`config.mk`:
```
export PLATFORM = ihp-sg13g2
export DESIGN_NAME = mem_stage
export DESIGN_NICKNAME = d
export VERILOG_FILES = /design/src/rtl/riscv_pkg.sv /design/src/rtl/load_align.sv /design/src/rtl/mem_stage.sv
export SDC_FILE = /design/constraint.sdc
export NUM_CORES = 1
export LEC_CHECK = 0
export BUFFER_PORTS_ARGS = -buffer_cell sg13g2_buf_2
export CORE_MARGIN = 30
export CORE_UTILIZATION = 35
export DETAILED_ROUTE_END_ITERATION = 10
export PLACE_DENSITY = 0.56
export SETUP_SLACK_MARGIN = 0.15
export SLEW_MARGIN = 20
export SYNTH_ARGS = -nofsm -noshare
export SYNTH_HDL_FRONTEND = slang
export SYNTH_SLANG_ARGS = --single-unit
```
`constraint.sdc`:
```
create_clock -name clk -period 6.4 [get_ports clk]
set_input_delay 1.28 -clock clk [delete_from_list [all_inputs] [get_ports clk]]
set_output_delay 1.28 -clock clk [all_outputs]
set_load 0.02 [all_outputs]
```
`src/rtl/riscv_pkg.sv`:
```
// Shared RV32 load/store funct3 encodings, memory-stage FSM state and
// byte-lane helpers used by the memory stage.
package riscv_pkg;

    typedef enum logic [2:0] {
        F3_LB  = 3'b000,
        F3_LH  = 3'b001,
        F3_LW  = 3'b010,
        F3_LBU = 3'b100,
        F3_LHU = 3'b101
    } load_f3_t;

    typedef enum logic [2:0] {
        F3_SB = 3'b000,
        F3_SH = 3'b001,
        F3_SW = 3'b010
    } store_f3_t;

    typedef enum logic {
        ST_IDLE = 1'b0,
        ST_WAIT = 1'b1
    } mem_state_t;

    function automatic logic [3:0] store_be(input logic [2:0] f3, input logic [1:0] addr_lo);
        logic [3:0] be;
        case (f3)
            F3_SB:   be = 4'b0001 << addr_lo;
            F3_SH:   be = addr_lo[1] ? 4'b1100 : 4'b0011;
            default: be = 4'b1111;
        endcase
        return be;
    endfunction

    // Narrow stores replicate their data so every enabled lane sees it.
    function automatic logic [31:0] store_wdata(input logic [2:0] f3, input logic [31:0] data);
        logic [31:0] wd;
        case (f3)
            F3_SB:   wd = {4{data[7:0]}};
            F3_SH:   wd = {2{data[15:0]}};
            default: wd = data;
        endcase
        return wd;
    endfunction

    // Load and store share funct3 codes for size, so one check covers both.
    function automatic logic is_misaligned(input logic [2:0] f3, input logic [1:0] addr_lo);
        logic mis;
        case (f3)
            F3_LH, F3_LHU: mis = addr_lo[0];
            F3_LW:         mis = (addr_lo != 2'b00);
            default:       mis = 1'b0;
        endcase
        return mis;
    endfunction

endpackage

```
`src/rtl/load_align.sv`:
```
// Load data alignment: selects the addressed byte/halfword lane of the bus
// word and sign- or zero-extends it according to funct3.
module load_align
    import riscv_pkg::*;
(
    input  logic [31:0] rdata,
    input  logic [1:0]  addr_lo,
    input  logic [2:0]  funct3,
    output logic [31:0] data
);

    logic [7:0]  byte_s;
    logic [15:0] half_s;

    // Byte lane select.
    always_comb begin
        byte_s = 8'h00;
        case (addr_lo)
            2'b00:   byte_s = rdata[7:0];
            2'b01:   byte_s = rdata[15:8];
            2'b10:   byte_s = rdata[23:16];
            2'b11:   byte_s = rdata[31:24];
            default: byte_s = 8'h00;
        endcase
    end

    // Halfword lane select; addr_lo[0] is ignored for halfwords.
    always_comb begin
        if (addr_lo[1]) begin
            half_s = rdata[31:16];
        end else begin
            half_s = rdata[15:0];
        end
    end

    // Extension by load type.
    always_comb begin
        data = rdata;
        case (funct3)
            F3_LB:   data = {{24{byte_s[7]}}, byte_s};
            F3_LBU:  data = {24'h000000, byte_s};
            F3_LH:   data = {{16{half_s[15]}}, half_s};
            F3_LHU:  data = {16'h0000, half_s};
            default: data = rdata;
        endcase
    end

endmodule

```
`src/rtl/mem_stage.sv`:
```
// Memory stage: runs the data-bus handshake for loads/stores and registers the writeback bundle.
// Optional macro MEM_MISALIGN_TRAP_EN traps misaligned halfword/word accesses instead of aligning them.
module mem_stage
    import riscv_pkg::*;
#(
    parameter int MAX_WAIT = 16
) (
    input  logic        clk,
    input  logic        rst,
    input  logic [31:0] ex_alu_result,
    input  logic [31:0] ex_rs2_data,
    input  logic [31:0] ex_mem_instruction,
    input  logic [4:0]  ex_rd,
    input  logic        ex_reg_write,
    input  logic        ex_mem_read,
    input  logic        ex_mem_write,
    input  logic        ex_mem_reg,
    output logic        dmem_req,
    output logic        dmem_we,
    output logic [31:0] dmem_addr,
    output logic [31:0] dmem_wdata,
    output logic [3:0]  dmem_be,
    input  logic [31:0] dmem_rdata,
    input  logic        dmem_ack,
    output logic        mem_stall,
    output logic [31:0] wb_alu_result,
    output logic [31:0] wb_load_data,
    output logic [31:0] wb_instruction,
    output logic [4:0]  wb_rd,
    output logic        wb_valid,
    output logic        wb_reg_write,
    output logic        wb_mem_reg,
    output logic        wb_bus_err
);

    localparam int            CW        = $clog2(MAX_WAIT + 1);
    localparam logic [CW-1:0] LAST_WAIT = CW'(MAX_WAIT - 1);

    mem_state_t    state_r;
    mem_state_t    state_nxt_s;
    logic [CW-1:0] wait_cnt_r;
    logic [CW-1:0] wait_cnt_nxt_s;

    logic [2:0]  ex_funct3_s;
    logic        mem_op_s;
    logic        misalign_s;
    logic        bus_op_s;
    logic        launch_s;
    logic        fire_s;
    logic        fire_err_s;
    logic        fire_bus_s;
    logic [31:0] load_data_s;

    logic [31:0] lat_addr_r;
    logic [31:0] lat_instr_r;
    logic [4:0]  lat_rd_r;
    logic        lat_read_r;
    logic        lat_reg_write_r;
    logic        lat_mem_reg_r;

    assign ex_funct3_s = ex_mem_instruction[14:12];
    assign mem_op_s    = ex_mem_read | ex_mem_write;

`ifdef MEM_MISALIGN_TRAP_EN
    assign misalign_s = mem_op_s & is_misaligned(ex_funct3_s, ex_alu_result[1:0]);
`else
    assign misalign_s = 1'b0;
`endif

    // A trapped access never reaches the bus, so it neither stalls nor launches.
    assign bus_op_s  = mem_op_s & ~misalign_s;
    assign mem_stall = ~rst & (((state_r == ST_IDLE) & bus_op_s) |
                               ((state_r == ST_WAIT) & ~dmem_ack));

    load_align u_load_align (
        .rdata   (dmem_rdata),
        .addr_lo (lat_addr_r[1:0]),
        .funct3  (lat_instr_r[14:12]),
        .data    (load_data_s)
    );

    // Next-state and completion decode.
    always_comb begin
        state_nxt_s    = state_r;
        wait_cnt_nxt_s = wait_cnt_r;
        launch_s       = 1'b0;
        fire_s         = 1'b0;
        fire_err_s     = 1'b0;
        fire_bus_s     = 1'b0;
        case (state_r)
            ST_IDLE: begin
                if (bus_op_s) begin
                    launch_s       = 1'b1;
                    state_nxt_s    = ST_WAIT;
                    wait_cnt_nxt_s = {CW{1'b0}};
                end else begin
                    fire_s     = 1'b1;
                    fire_err_s = misalign_s;
                end
            end
            ST_WAIT: begin
                if (dmem_ack) begin
                    fire_s         = 1'b1;
                    fire_bus_s     = 1'b1;
                    state_nxt_s    = ST_IDLE;
                    wait_cnt_nxt_s = {CW{1'b0}};
                end else if (wait_cnt_r == LAST_WAIT) begin
                    fire_s         = 1'b1;
                    fire_bus_s     = 1'b1;
                    fire_err_s     = 1'b1;
                    state_nxt_s    = ST_IDLE;
                    wait_cnt_nxt_s = {CW{1'b0}};
                end else begin
                    wait_cnt_nxt_s = wait_cnt_r + CW'(1);
                end
            end
            default: begin
                state_nxt_s    = ST_IDLE;
                wait_cnt_nxt_s = {CW{1'b0}};
            end
        endcase
    end

    // FSM state and wait counter.
    always_ff @(posedge clk or posedge rst) begin
        if (rst) begin
            state_r    <= ST_IDLE;
            wait_cnt_r <= {CW{1'b0}};
        end else begin
            state_r    <= state_nxt_s;
            wait_cnt_r <= wait_cnt_nxt_s;
        end
    end

    // Capture the access at launch; upstream is frozen but this keeps WAIT self-contained.
    always_ff @(posedge clk or posedge rst) begin
        if (rst) begin
            lat_addr_r      <= 32'h0000_0000;
            lat_instr_r     <= 32'h0000_0000;
            lat_rd_r        <= 5'd0;
            lat_read_r      <= 1'b0;
            lat_reg_write_r <= 1'b0;
            lat_mem_reg_r   <= 1'b0;
        end else if (launch_s) begin
            lat_addr_r      <= ex_alu_result;
            lat_instr_r     <= ex_mem_instruction;
            lat_rd_r        <= ex_rd;
            lat_read_r      <= ex_mem_read & ~ex_mem_write;
            lat_reg_write_r <= ex_reg_write;
            lat_mem_reg_r   <= ex_mem_reg;
        end
    end

    // Data-bus request, held stable for the whole WAIT.
    always_ff @(posedge clk or posedge rst) begin
        if (rst) begin
            dmem_req   <= 1'b0;
            dmem_we    <= 1'b0;
            dmem_addr  <= 32'h0000_0000;
            dmem_wdata <= 32'h0000_0000;
            dmem_be    <= 4'b0000;
        end else if (launch_s) begin
            dmem_req   <= 1'b1;
            dmem_we    <= ex_mem_write;
            dmem_addr  <= {ex_alu_result[31:2], 2'b00};
            dmem_wdata <= ex_mem_write ? store_wdata(ex_funct3_s, ex_rs2_data) : 32'h0000_0000;
            dmem_be    <= ex_mem_write ? store_be(ex_funct3_s, ex_alu_result[1:0]) : 4'b1111;
        end else if (fire_bus_s) begin
            dmem_req   <= 1'b0;
            dmem_we    <= 1'b0;
            dmem_addr  <= 32'h0000_0000;
            dmem_wdata <= 32'h0000_0000;
            dmem_be    <= 4'b0000;
        end
    end

    // Writeback bundle; valid and bus_err are single-cycle strobes.
    always_ff @(posedge clk or posedge rst) begin
        if (rst) begin
            wb_valid       <= 1'b0;
            wb_bus_err     <= 1'b0;
            wb_alu_result  <= 32'h0000_0000;
            wb_load_data   <= 32'h0000_0000;
            wb_instruction <= 32'h0000_0000;
            wb_rd          <= 5'd0;
            wb_reg_write   <= 1'b0;
            wb_mem_reg     <= 1'b0;
        end else begin
            wb_valid   <= fire_s;
            wb_bus_err <= fire_err_s;
            if (fire_s && fire_bus_s) begin
                wb_alu_result  <= lat_addr_r;
                wb_instruction <= lat_instr_r;
                wb_rd          <= lat_rd_r;
                wb_mem_reg     <= lat_mem_reg_r;
                wb_reg_write   <= lat_reg_write_r & ~fire_err_s;
                wb_load_data   <= (lat_read_r && !fire_err_s) ? load_data_s : 32'h0000_0000;
            end else if (fire_s) begin
                wb_alu_result  <= ex_alu_result;
                wb_instruction <= ex_mem_instruction;
                wb_rd          <= ex_rd;
                wb_mem_reg     <= ex_mem_reg;
                wb_reg_write   <= ex_reg_write & ~fire_err_s;
                wb_load_data   <= 32'h0000_0000;
            end
        end
    end

endmodule

```
Yosys cells after proc, flatten, opt, wreduce, memory -nomap -nowiden
Cells that the tools add are included.

Input bits: 140. Word-level logic and storage cells: 98. Flip-flop bits (word level): 253. Output and inout port bits: 176.

Multiplexer cells: 45. Shift-type cells: 1. $add $sub $neg: 1. Equality and inequality tests: 9. Reductions and logical operators: 8. Bitwise gates (word level): 13.

Operators with widths (count): $mux W32 (11); $pmux W32 S4 (1); $pmux W32 S2 (1); $pmux W8 S4 (1); $mux W5 (5); $mux W1 (16); $mux W16 (1); $mux W4 (4); $pmux W5 S2 (1); $pmux W4 S2 (1); $and A1 B1 Y1 (6); $eq A3 B1 Y1 const B (2); $eq A3 B3 Y1 const B (2); $logic_not A3 Y1 (2); $pmux W1 S2 (3); $add A5 B1 Y5 const B (1); $eq A5 B4 Y1 const B (1); $not A1 Y1 (5); $eq A2 B2 Y1 const B (2); $reduce_bool A2 Y1 (2); $shl A1 B2 Y4 const A (1); $eq A2 B1 Y1 const B (1); $logic_and A1 B1 Y1 (2); $logic_not A2 Y1 (1); 3 further kinds (4).

Depth between registers and ports, before layout
Gate-level depths: netlist of the first run.

Depth after elaboration: 8. Mapped depth: 9. Gate-level depth less buffers: 5.

By module
From an unflattened synthesis of the first run, not the netlist that was laid out.

Cells, all modules: 1123. Area, all modules: 20709.4 µm².

Modules (own cells, without submodules): mem_stage (sequential area each 12296.2 µm², cells an instance 1019, area an instance 19491.0 µm², times used 1); load_align (sequential area each 0.0 µm², cells an instance 104, area an instance 1218.5 µm², times used 1).

Worst setup path after synthesis of the first run
No wires, ideal clock.

Kind: input to output. From: in ex_mem_write. To: out mem_stall. Stages on the path: 5. Arrival time: 1.892 ns. Setup slack: 3.228 ns. Required time: 5.120 ns. Buffers on the path: 3. Path through: buf_2 > nor3_2 > buf_2 > buf_2 > nor3_1.

Word-level cells in the longest chain between the ends: 4.

Ends and longest elaborated chain: from (decl) (line mem_stage.sv:16) `input logic ex_mem_write,`; $or A1 B1 Y1 (line mem_stage.sv:62) `assign mem_op_s = ex_mem_read | ex_mem_write;`; $and A1 B1 Y1 (line mem_stage.sv:72) `assign mem_stall = ~rst & (((state_r == ST_IDLE) & bus_op_s) |`; $or A1 B1 Y1 (line mem_stage.sv:72); $and A1 B1 Y1 (line mem_stage.sv:72); to (decl) (line mem_stage.sv:25) `output logic mem_stall,`.

No other way between the ends.

Final worst setup path of the first run
Same ends and word-level chain as after synthesis.

==> results of run 1 <==
-- layer usage --
layer | up-vias | share of wire
Metal1 | 4639 | -
Metal2 | 4252 | 0.54
Metal3 | 104 | 0.44
Metal4 | 0 | 0.018
Metal5 | - | 0
-- cell usage after synthesis, types with 3 or more instances --
cell type  number  area share
buf_16         18       0.039
nand3b_1        3      0.0018
nand2_1        67       0.023
nor2_2          3      0.0015
nor2b_1        11      0.0047
buf_2          31       0.013
or3_1          10      0.0060
a22oi_1        71       0.036
nor2_1         23      0.0079
dfrbpq_1      251        0.58
and2_1         58       0.025
inv_1          95       0.024
a221oi_1       15       0.010
nand3_1         5      0.0021
nor3_2          5      0.0039
or2_1          20      0.0086
buf_1          23      0.0079
mux2_1         47       0.040
o21ai_1       110       0.047
a21o_1        110       0.066
nor3_1         20      0.0086
a21oi_1        33       0.014
nand2b_1       11      0.0047
buf_8          12       0.013
-- power by group --
part	switching (mW)	internal, mW
combinational	0.441	0.311
clock	0.464	0.851
sequential	0.113	2.53
-- cell type report --
cell class                 count  share of cell area
clock buffer                  42              0.0683
inverter                      96              0.0220
timing repair buffer         444               0.151
tie                            2            0.000580
sequential                   251               0.491
multi-input combinational    626               0.267
-- worst paths after layout --
kind | from | end | slack, ns | cells after the start
worst min register to register | wait_cnt_r[4] | wait_cnt_r[4] | 0.28 | 2
worst max register to register | state_r | wb_alu_result[3] | 4.10 | 11
worst max-delay path | ex_mem_write | mem_stall | 3.29 | 4
worst min-delay path | wait_cnt_r[4] | wait_cnt_r[4] | 0.28 | 2
min in group asynchronous | rst | lat_instr_r[8] | 1.34 | 2
max in group asynchronous | rst | wb_alu_result[10] | 3.59 | 8
-- critical path: cells and delay by family --
family / cells / cell delay [ns]
buffers and inverters: 2 / 0.22
AND/OR/NAND/NOR: 2 / 0.32
-- stage by stage --
step,hold WS [ns],cell area [sq um]
after floorplan,0.251,21100
after global placement,0.262,23300
after detailed placement,0.267,23300
after CTS,0.275,25000
after global routing,0.297,25000
final,0.276,25000
-- cells by family (layout without fill, tap and decap cells) --
| logic type | after synthesis | after routing | share of synthesized area |
|---|---|---|---|
| multiplexers | 48 | 48 | 0.0422 |
| other | 1 | 2 | 0.000344 |
| buffers and inverters | 182 | 582 | 0.101 |
| AO/OA/AOI/OAI | 339 | 339 | 0.174 |
| AND/OR/NAND/NOR | 239 | 239 | 0.0997 |
| flip-flops | 251 | 251 | 0.582 |
==> flow_metrics.py, run 1 <==
metrics = {
    "layout": {
        "drive_gt1_frac": 0.250,
        "regArea_sq_um": 12300,
        "final_cell_mix": "buf_2, dfrbpq_1, buf_1",
        "nFillCells": 3630,
        "final_common_cell": "buf_2",
        "final_cells": 1461,
        "post-route-util": 0.422,
        "layout.nets": 1602,
        "syn2layout_area_growth_pct": 18.6,
        "n_antenna_cell": 0,
        "multi_input_area_sq_um": 6680,
    },
    "pwr": {
        "power_density_nw_per_um2": 188,
        "finalPower_mw": 4.71,
        "p_leak_nw": 2300,
        "irDropWorstVdd_mv": 3.30,
    },
    "timing": {
        "slew_headroom": 0.846,
        "finalCritPeriodShare": 0.486,
        "hold_viol": 0,
        "finalSetupTns_ns": 0,
        "rsz0062_at_grt": "false",
        "slew_viol_final": 0,
        "setup_ws_ns": 3.29,
        "fin_worst_skew_ns": 0.00780,
        "period_minus_slack_ns": 3.11,
        "drv_fanout": 0,
        "worst_pin_slew_ns": 0.386,
        "clock.fmax_mhz": 322,
        "setup-violations-final": 0,
    },
    "routing": {
        "wl_metal3_um": 23900,
        "drt_first_pass_iters": 4,
        "drc": 0,
        "viasPerCell": 6.16,
        "wl_metal4_um": 996,
        "drt_wl_total_um": 53900,
        "num_vias": 8995,
        "ant_nets": 0,
        "drtIter0Drc": 433,
        "routedWlPerCell_um": 36.9,
        "wl_metal2_um": 29100,
    },
    "critical_path": {
        "cp_slowest_cell": "nor3_2",
        "crit_chain": "buf_2 -> nor3_2 -> nor3_1 -> buf_2",
        "end_kind": "primary output",
        "crit_top_cell": "buf_2",
        "max_stage_delay_ns": 0.23,
        "critPathLaunchType": "primary input",
        "cp_max_fo": 7,
        "arrival_ns": 1.83,
        "worstSetupPathType": "in2out",
        "required_ns": 5.12,
    },
    "grt": {
        "metal3_usage": 0.116,
        "grt_max_degree": 9,
        "grt_antenna_before_repair": 0,
        "grt_overflow": 0,
        "use_metal4": 0.00178,
        "grt_pass1_vias": 9695,
        "grt_util_all_layers": 0.0735,
        "grt_pass1_wl_um": 77100,
        "gr-usage-metal2": 0.183,
        "grt_most_used_layer": "Metal2",
    },
    "cts": {
        "cts_tree": "built",
        "clockRootBuffer": "buf_8",
        "cts_max_level": 3,
        "cts_setup_buffers": 0,
        "post_cts_resize_count": 0,
        "cts_buffers": 41,
        "postCtsHoldBufs": 0,
        "clockBufferDepth": 3,
        "cts.sinks": 251,
        "clk_latency_ns": 0.29,
        "clk_pin_slew_ns": 0.03,
    },
    "floorplanning": {
        "boundaryPins": 316,
        "fp.coreArea_sq_um": 59300,
        "fp.dieW_um": 306,
        "taps": 0,
        "die_y_um": 306,
        "start_util": 0.356,
        "rows": 64,
        "die_area_sq_um": 93400,
    },
    "logic_synthesis": {
        "synth_cell_types": 31,
        "ys.warnings.count": 1,
        "syn_area_per_cell_sq_um": 19.9,
        "synth_seq_cells": 251,
        "synth_area_sq_um": 21100,
        "synth_flop_cell": "dfrbpq_1",
        "seq_area_frac_synth": 0.582,
        "synthCells": 1060,
    },
    "run": {
        "maxCapViolCount": 0,
    },
    "hold_path": {
        "hold_path_class": "reg2reg",
    },
    "placed_design": {
        "place_ws_ns": 3.10,
        "placement.io_buffers": 313,
        "hpwl_um": 44200,
        "post-place-cells": 1419,
        "gp_congestion": 0.555,
    },
    "run_status": {
        "status": "completed",
    },
}
Note: power is estimated with default switching activity, not from simulation.
==> inputs of run 2 (changes only) <==
clock period = 3.14 ns   (was 6.4 ns; I/O delays follow)
==> run 2 against run 1 <==
Flip-flop and latch count stayed put; core utilization is 0.10 points higher; sequential power is 100% higher; via count is 0.16% lower; clock skew is 0.0016 ns higher; clock-buffer cell count stayed put; setup slack worse by 2.2 ns; largest power group unchanged.
==> flow_metrics.py, run 2 (synthesized netlist as in run 1, its figures left out) <==
metrics = {
    "routing": {
        "wl_metal3_um": 24200,
        "drt_wl_total_um": 54300,
        "ant_nets": 0,
        "routedWlPerCell_um": 37.0,
        "viasPerCell": 6.12,
        "num_vias": 8981,
        "wl_metal4_um": 674,
        "drt_first_pass_iters": 5,
        "drtIter0Drc": 445,
        "wl_metal2_um": 29500,
        "drc": 0,
    },
    "pwr": {
        "p_leak_nw": 2300,
        "power_density_nw_per_um2": 383,
        "p_sw_frac": 0.217,
        "p_int_mw": 7.52,
        "irDropWorstVdd_mv": 2.88,
        "power_frac_seq": 0.560,
        "p_sw_mw": 2.08,
        "finalPower_mw": 9.61,
        "combPwrFrac": 0.160,
        "clkPwrFrac": 0.280,
    },
    "cts": {
        "cts_tree": "built",
        "cts_setup_buffers": 0,
        "cts_buffers": 41,
        "clockBufferDepth": 3,
        "clockRootBuffer": "buf_8",
        "clk_latency_ns": 0.29,
        "cts_max_level": 3,
        "post_cts_resize_count": 0,
        "postCtsHoldBufs": 0,
        "cts.sinks": 251,
        "clk_pin_slew_ns": 0.03,
    },
    "grt": {
        "grt_overflow": 0,
        "grt_pass1_wl_um": 77900,
        "grt_antenna_before_repair": 0,
        "grt_pass1_vias": 9769,
        "grt_util_all_layers": 0.0741,
        "grt_max_degree": 9,
    },
    "timing": {
        "slew_viol_final": 0,
        "hold_viol": 0,
        "fin_worst_skew_ns": 0.00941,
        "rsz0062_at_grt": "false",
        "clock.fmax_mhz": 496,
        "finalSetupTns_ns": 0,
        "finalCritPeriodShare": 0.642,
        "setup-violations-final": 0,
        "drv_fanout": 0,
        "worst_pin_slew_ns": 0.509,
        "setup_ws_ns": 1.12,
        "slew_headroom": 0.797,
        "period_minus_slack_ns": 2.02,
    },
    "critical_path": {
        "critPathLaunchType": "flip-flop",
        "end_kind": "flip-flop",
        "arrival_ns": 2.17,
        "worstSetupPathType": "reg2reg",
        "cp_max_fo": 8,
        "required_ns": 3.30,
    },
    "floorplanning": {
        "fp.coreArea_sq_um": 59300,
        "rows": 64,
        "die_y_um": 306,
        "fp.dieW_um": 306,
        "taps": 0,
        "start_util": 0.356,
        "die_area_sq_um": 93400,
        "boundaryPins": 316,
    },
    "run_status": {
        "status": "completed",
    },
    "layout": {
        "final_cell_mix": "buf_2, dfrbpq_1, buf_1",
        "final_common_cell": "buf_2",
        "syn2layout_area_growth_pct": 18.9,
        "drive_gt1_frac": 0.255,
        "n_antenna_cell": 0,
        "layout.nets": 1608,
    },
    "placed_design": {
        "hpwl_um": 44200,
        "placement.io_buffers": 313,
        "place_ws_ns": 0.968,
        "gp_congestion": 0.561,
    },
    "run": {
        "maxCapViolCount": 0,
    },
    "hold_path": {
        "hold_path_class": "reg2reg",
    },
}
## run 2: changes by cell type in the layout (fill, tap and decap cells not counted), sizes merged
cell / previous run / this run
buf: 486 / 492
## run 2: final cells by class
| type | instances | area [sq um] |
|---|---|---|
| Fill cell | 3590 | 34200 |
| Clock buffer | 42 | 1710 |
| Timing Repair Buffer | 450 | 3850 |
| Inverter | 96 | 553 |
| Tie cell | 2 | 14.5 |
| Multi-Input combinational cell | 626 | 6680 |
| Sequential cell | 251 | 12300 |
## run 2: stage by stage
| step | hold WS (ns) | instances | instance area [sq um] | util |
|---|---|---|---|---|
| floorplan | 0.251 | 1061 | 21100 | - |
| global placement | 0.264 | 1425 | 23400 | 0.394 |
| detailed placement | 0.265 | 1425 | 23400 | 0.394 |
| CTS | 0.273 | 1467 | 25100 | 0.423 |
| global route | 0.287 | 1467 | 25100 | 0.423 |
| finish | 0.275 | 1467 | 25100 | 0.423 |
## run 2: worst max-delay path, stage by stage (launching register included)
cell      delay [ns]
dfrbpq_1        0.24
nand3_1         0.17
o21ai_1         0.35
buf_1           0.23
buf_1           0.16
buf_1           0.16
buf_1           0.19
buf_1           0.22
a22oi_1         0.10
o21ai_1         0.05
## run 2: power by group through the flow
stage	clock network (mW)	registers [mW]	logic, mW
after CTS	2.72	5.39	1.57
after global routing	2.83	5.44	1.69
final	2.69	5.38	1.54
after detailed placement	0	5.42	1.57
after global placement	0	5.41	1.56
after floorplan	0	5.62	0.789
## run 2: worst paths after layout
path | to | depth (start not counted) | startpoint | slack [ns]
worst min-delay path | wait_cnt_r[4] | 2 | wait_cnt_r[4] | 0.28
worst max register to register | wb_alu_result[18] | 9 | wait_cnt_r[0] | 1.12
worst max-delay path | wb_alu_result[18] | 9 | wait_cnt_r[0] | 1.12
worst min register to register | wait_cnt_r[4] | 2 | wait_cnt_r[4] | 0.28
max in group asynchronous | dmem_wdata[18] | 6 | rst | 1.67
min in group asynchronous | wb_load_data[23] | 2 | rst | 0.64
## run 2: layer usage
| layer | vias to the layer above | track usage | part of all wire |
|---|---|---|---|
| Metal1 | 4652 | - | - |
| Metal2 | 4224 | 0.183 | 0.54 |
| Metal3 | 105 | 0.119 | 0.45 |
| Metal4 | 0 | 0 | 0.012 |
| Metal5 | - | 0 | 0 |
==> inputs of run 3 (changes only) <==
PLACE_DENSITY = 0.58   (was 0.56)
clock period = 1.7 ns   (was 3.14 ns; I/O delays follow)
==> run 3 against run 2 <==
Non-clock buffer count is 15 higher; clock skew is 0.0067 ns higher; critical endpoint is now mem_stall; clock-buffer cell count stayed put; cell area is 1.2% higher; core utilization is 0.50 points higher; hold slack worse by 0.045 ns; critical path type is now reg2out; largest power group unchanged; highest routed layer unchanged; power is 85% higher.
==> flow_metrics.py, run 3 (synthesized netlist as in run 1, its figures left out) <==
metrics = {
    "layout": {
        "final_cell_mix": "buf_2, dfrbpq_1, o21ai_1, a21o_1, buf_1",
        "drive_gt1_frac": 0.277,
        "n_antenna_cell": 0,
        "layout.nets": 1623,
        "nFillCells": 3564,
        "final_common_cell": "buf_2",
        "post-route-util": 0.428,
        "syn2layout_area_growth_pct": 20.3,
    },
    "hold_path": {
        "hold_path_depth": 2,
        "hold_path_class": "in2reg",
        "hp-start": "dmem_ack",
    },
    "cts": {
        "cts_max_level": 3,
        "clk_pin_slew_ns": 0.03,
        "postCtsHoldBufs": 0,
        "clockBufferDepth": 3,
        "clockRootBuffer": "buf_8",
        "clk_latency_ns": 0.30,
        "cts.sinks": 251,
        "cts_buffers": 41,
        "cts_tree": "built",
    },
    "timing": {
        "drv_fanout": 0,
        "rsz0062_at_grt": "false",
        "setup-violations-final": 0,
        "setup_ws_ns": 0.282,
        "slew_headroom": 0.851,
        "clock.fmax_mhz": 705,
        "finalSetupTns_ns": 0,
        "period_minus_slack_ns": 1.42,
        "fin_worst_skew_ns": 0.0161,
        "slew_viol_final": 0,
        "finalCritPeriodShare": 0.834,
        "hold_viol": 0,
        "worst_pin_slew_ns": 0.374,
    },
    "grt": {
        "grt_pass1_wl_um": 78600,
        "grt_util_all_layers": 0.0746,
        "grt_pass1_vias": 10000,
        "grt_max_degree": 9,
        "grt_antenna_before_repair": 0,
        "grt_overflow": 0,
    },
    "routing": {
        "drt_first_pass_iters": 4,
        "num_vias": 9109,
        "routedWlPerCell_um": 36.8,
        "ant_nets": 0,
        "drt_wl_total_um": 54600,
        "drc": 0,
        "viasPerCell": 6.15,
        "drtIter0Drc": 503,
    },
    "pwr": {
        "p_sw_mw": 3.82,
        "p_int_mw": 13.9,
        "power_density_nw_per_um2": 700,
        "irDropWorstVdd_mv": 13.9,
        "p_sw_frac": 0.215,
        "clkPwrFrac": 0.278,
        "power_frac_seq": 0.559,
        "combPwrFrac": 0.163,
        "finalPower_mw": 17.8,
        "p_leak_nw": 2290,
    },
    "floorplanning": {
        "die_area_sq_um": 93400,
        "fp.dieW_um": 306,
        "fp.coreArea_sq_um": 59300,
        "rows": 64,
        "taps": 0,
        "start_util": 0.356,
        "die_y_um": 306,
        "boundaryPins": 316,
    },
    "critical_path": {
        "crit_top_cell": "buf_2",
        "critPathLaunchType": "flip-flop",
        "worstSetupPathType": "reg2out",
        "cp_max_fo": 8,
        "r2r-start": "wait_cnt_r[0]",
        "crit_chain": "buf_2 -> nor3_2 -> buf_2 -> nor3_1 -> buf_2",
        "end_kind": "primary output",
        "max_stage_delay_ns": 0.23,
        "arrival_ns": 1.08,
        "cp_slowest_cell": "dfrbpq_2",
        "required_ns": 1.36,
        "reg2reg_depth": 7,
        "crit_start": "state_r",
    },
    "run_status": {
        "status": "completed",
    },
    "placed_design": {
        "place_ws_ns": 0.161,
        "placement.io_buffers": 313,
        "hpwl_um": 44500,
        "gp_congestion": 0.555,
    },
    "run": {
        "maxCapViolCount": 0,
    },
}
[run 3: final timing paths]
kind / endpoint / slack (ns)
setup / recovery: mem_stall / 0.28
hold reg to reg: wb_reg_write / 0.28
max in group asynchronous: wb_instruction[7] / 0.83
setup reg to reg: wb_alu_result[20] / 0.29
min in group asynchronous: lat_rd_r[0] / 0.41
hold / removal: wb_bus_err / 0.23
[run 3: area by class of cell]
type                       instances  area (sq um)  area share
timing repair buffer             465          4130       0.163
multi-input combinational        626          6680       0.263
inverter                          96           564      0.0222
sequential                       251         12300       0.484
clock buffer                      42          1710      0.0673
tie                                2          14.5    0.000571
[run 3: through the flow]
step	cells	hold slack [ns]	area, sq um
CTS	1481	0.182	25400
detailed placement	1438	0.267	23700
finish	1482	0.230	25400
global placement	1438	0.266	23700
global route	1482	0.190	25400
floorplan	1061	0.251	21100
[run 3: critical path: cells and delay by family (launching register included)]
| kind | cells | cell delay [ns] |
|---|---|---|
| buffers and inverters | 3 | 0.40 |
| flip-flops | 1 | 0.23 |
| AND/OR/NAND/NOR | 2 | 0.17 |
[run 3: metal layers]
layer | vias up | share of wire | track usage | routed length (um)
Metal5 | - | 0 | 0 | 0
Metal4 | 0 | 0.019 | 0.00155 | 1030
Metal3 | 97 | 0.45 | 0.122 | 24600
Metal2 | 4342 | 0.53 | 0.181 | 28900
Metal1 | 4670 | - | - | -
[run 3: power groups by stage]
stage | combinational (mW) | clock, mW | sequential, mW
2_1_floorplan | 1.46 | 0 | 10.3
3_3_place_gp | 2.93 | 0 | 9.99
3_5_place_dp | 2.95 | 0 | 10.0
4_1_cts | 2.96 | 5.00 | 9.95
5_1_grt | 3.18 | 5.20 | 10.0
6_report | 2.89 | 4.94 | 9.94
[run 3: timing repair]
item                                    4_1_cts  5_1_grt
pin swaps                                     1        2
endpoints found under the setup margin        1       41
setup buffers                                 1        1
resized for setup                             1        7
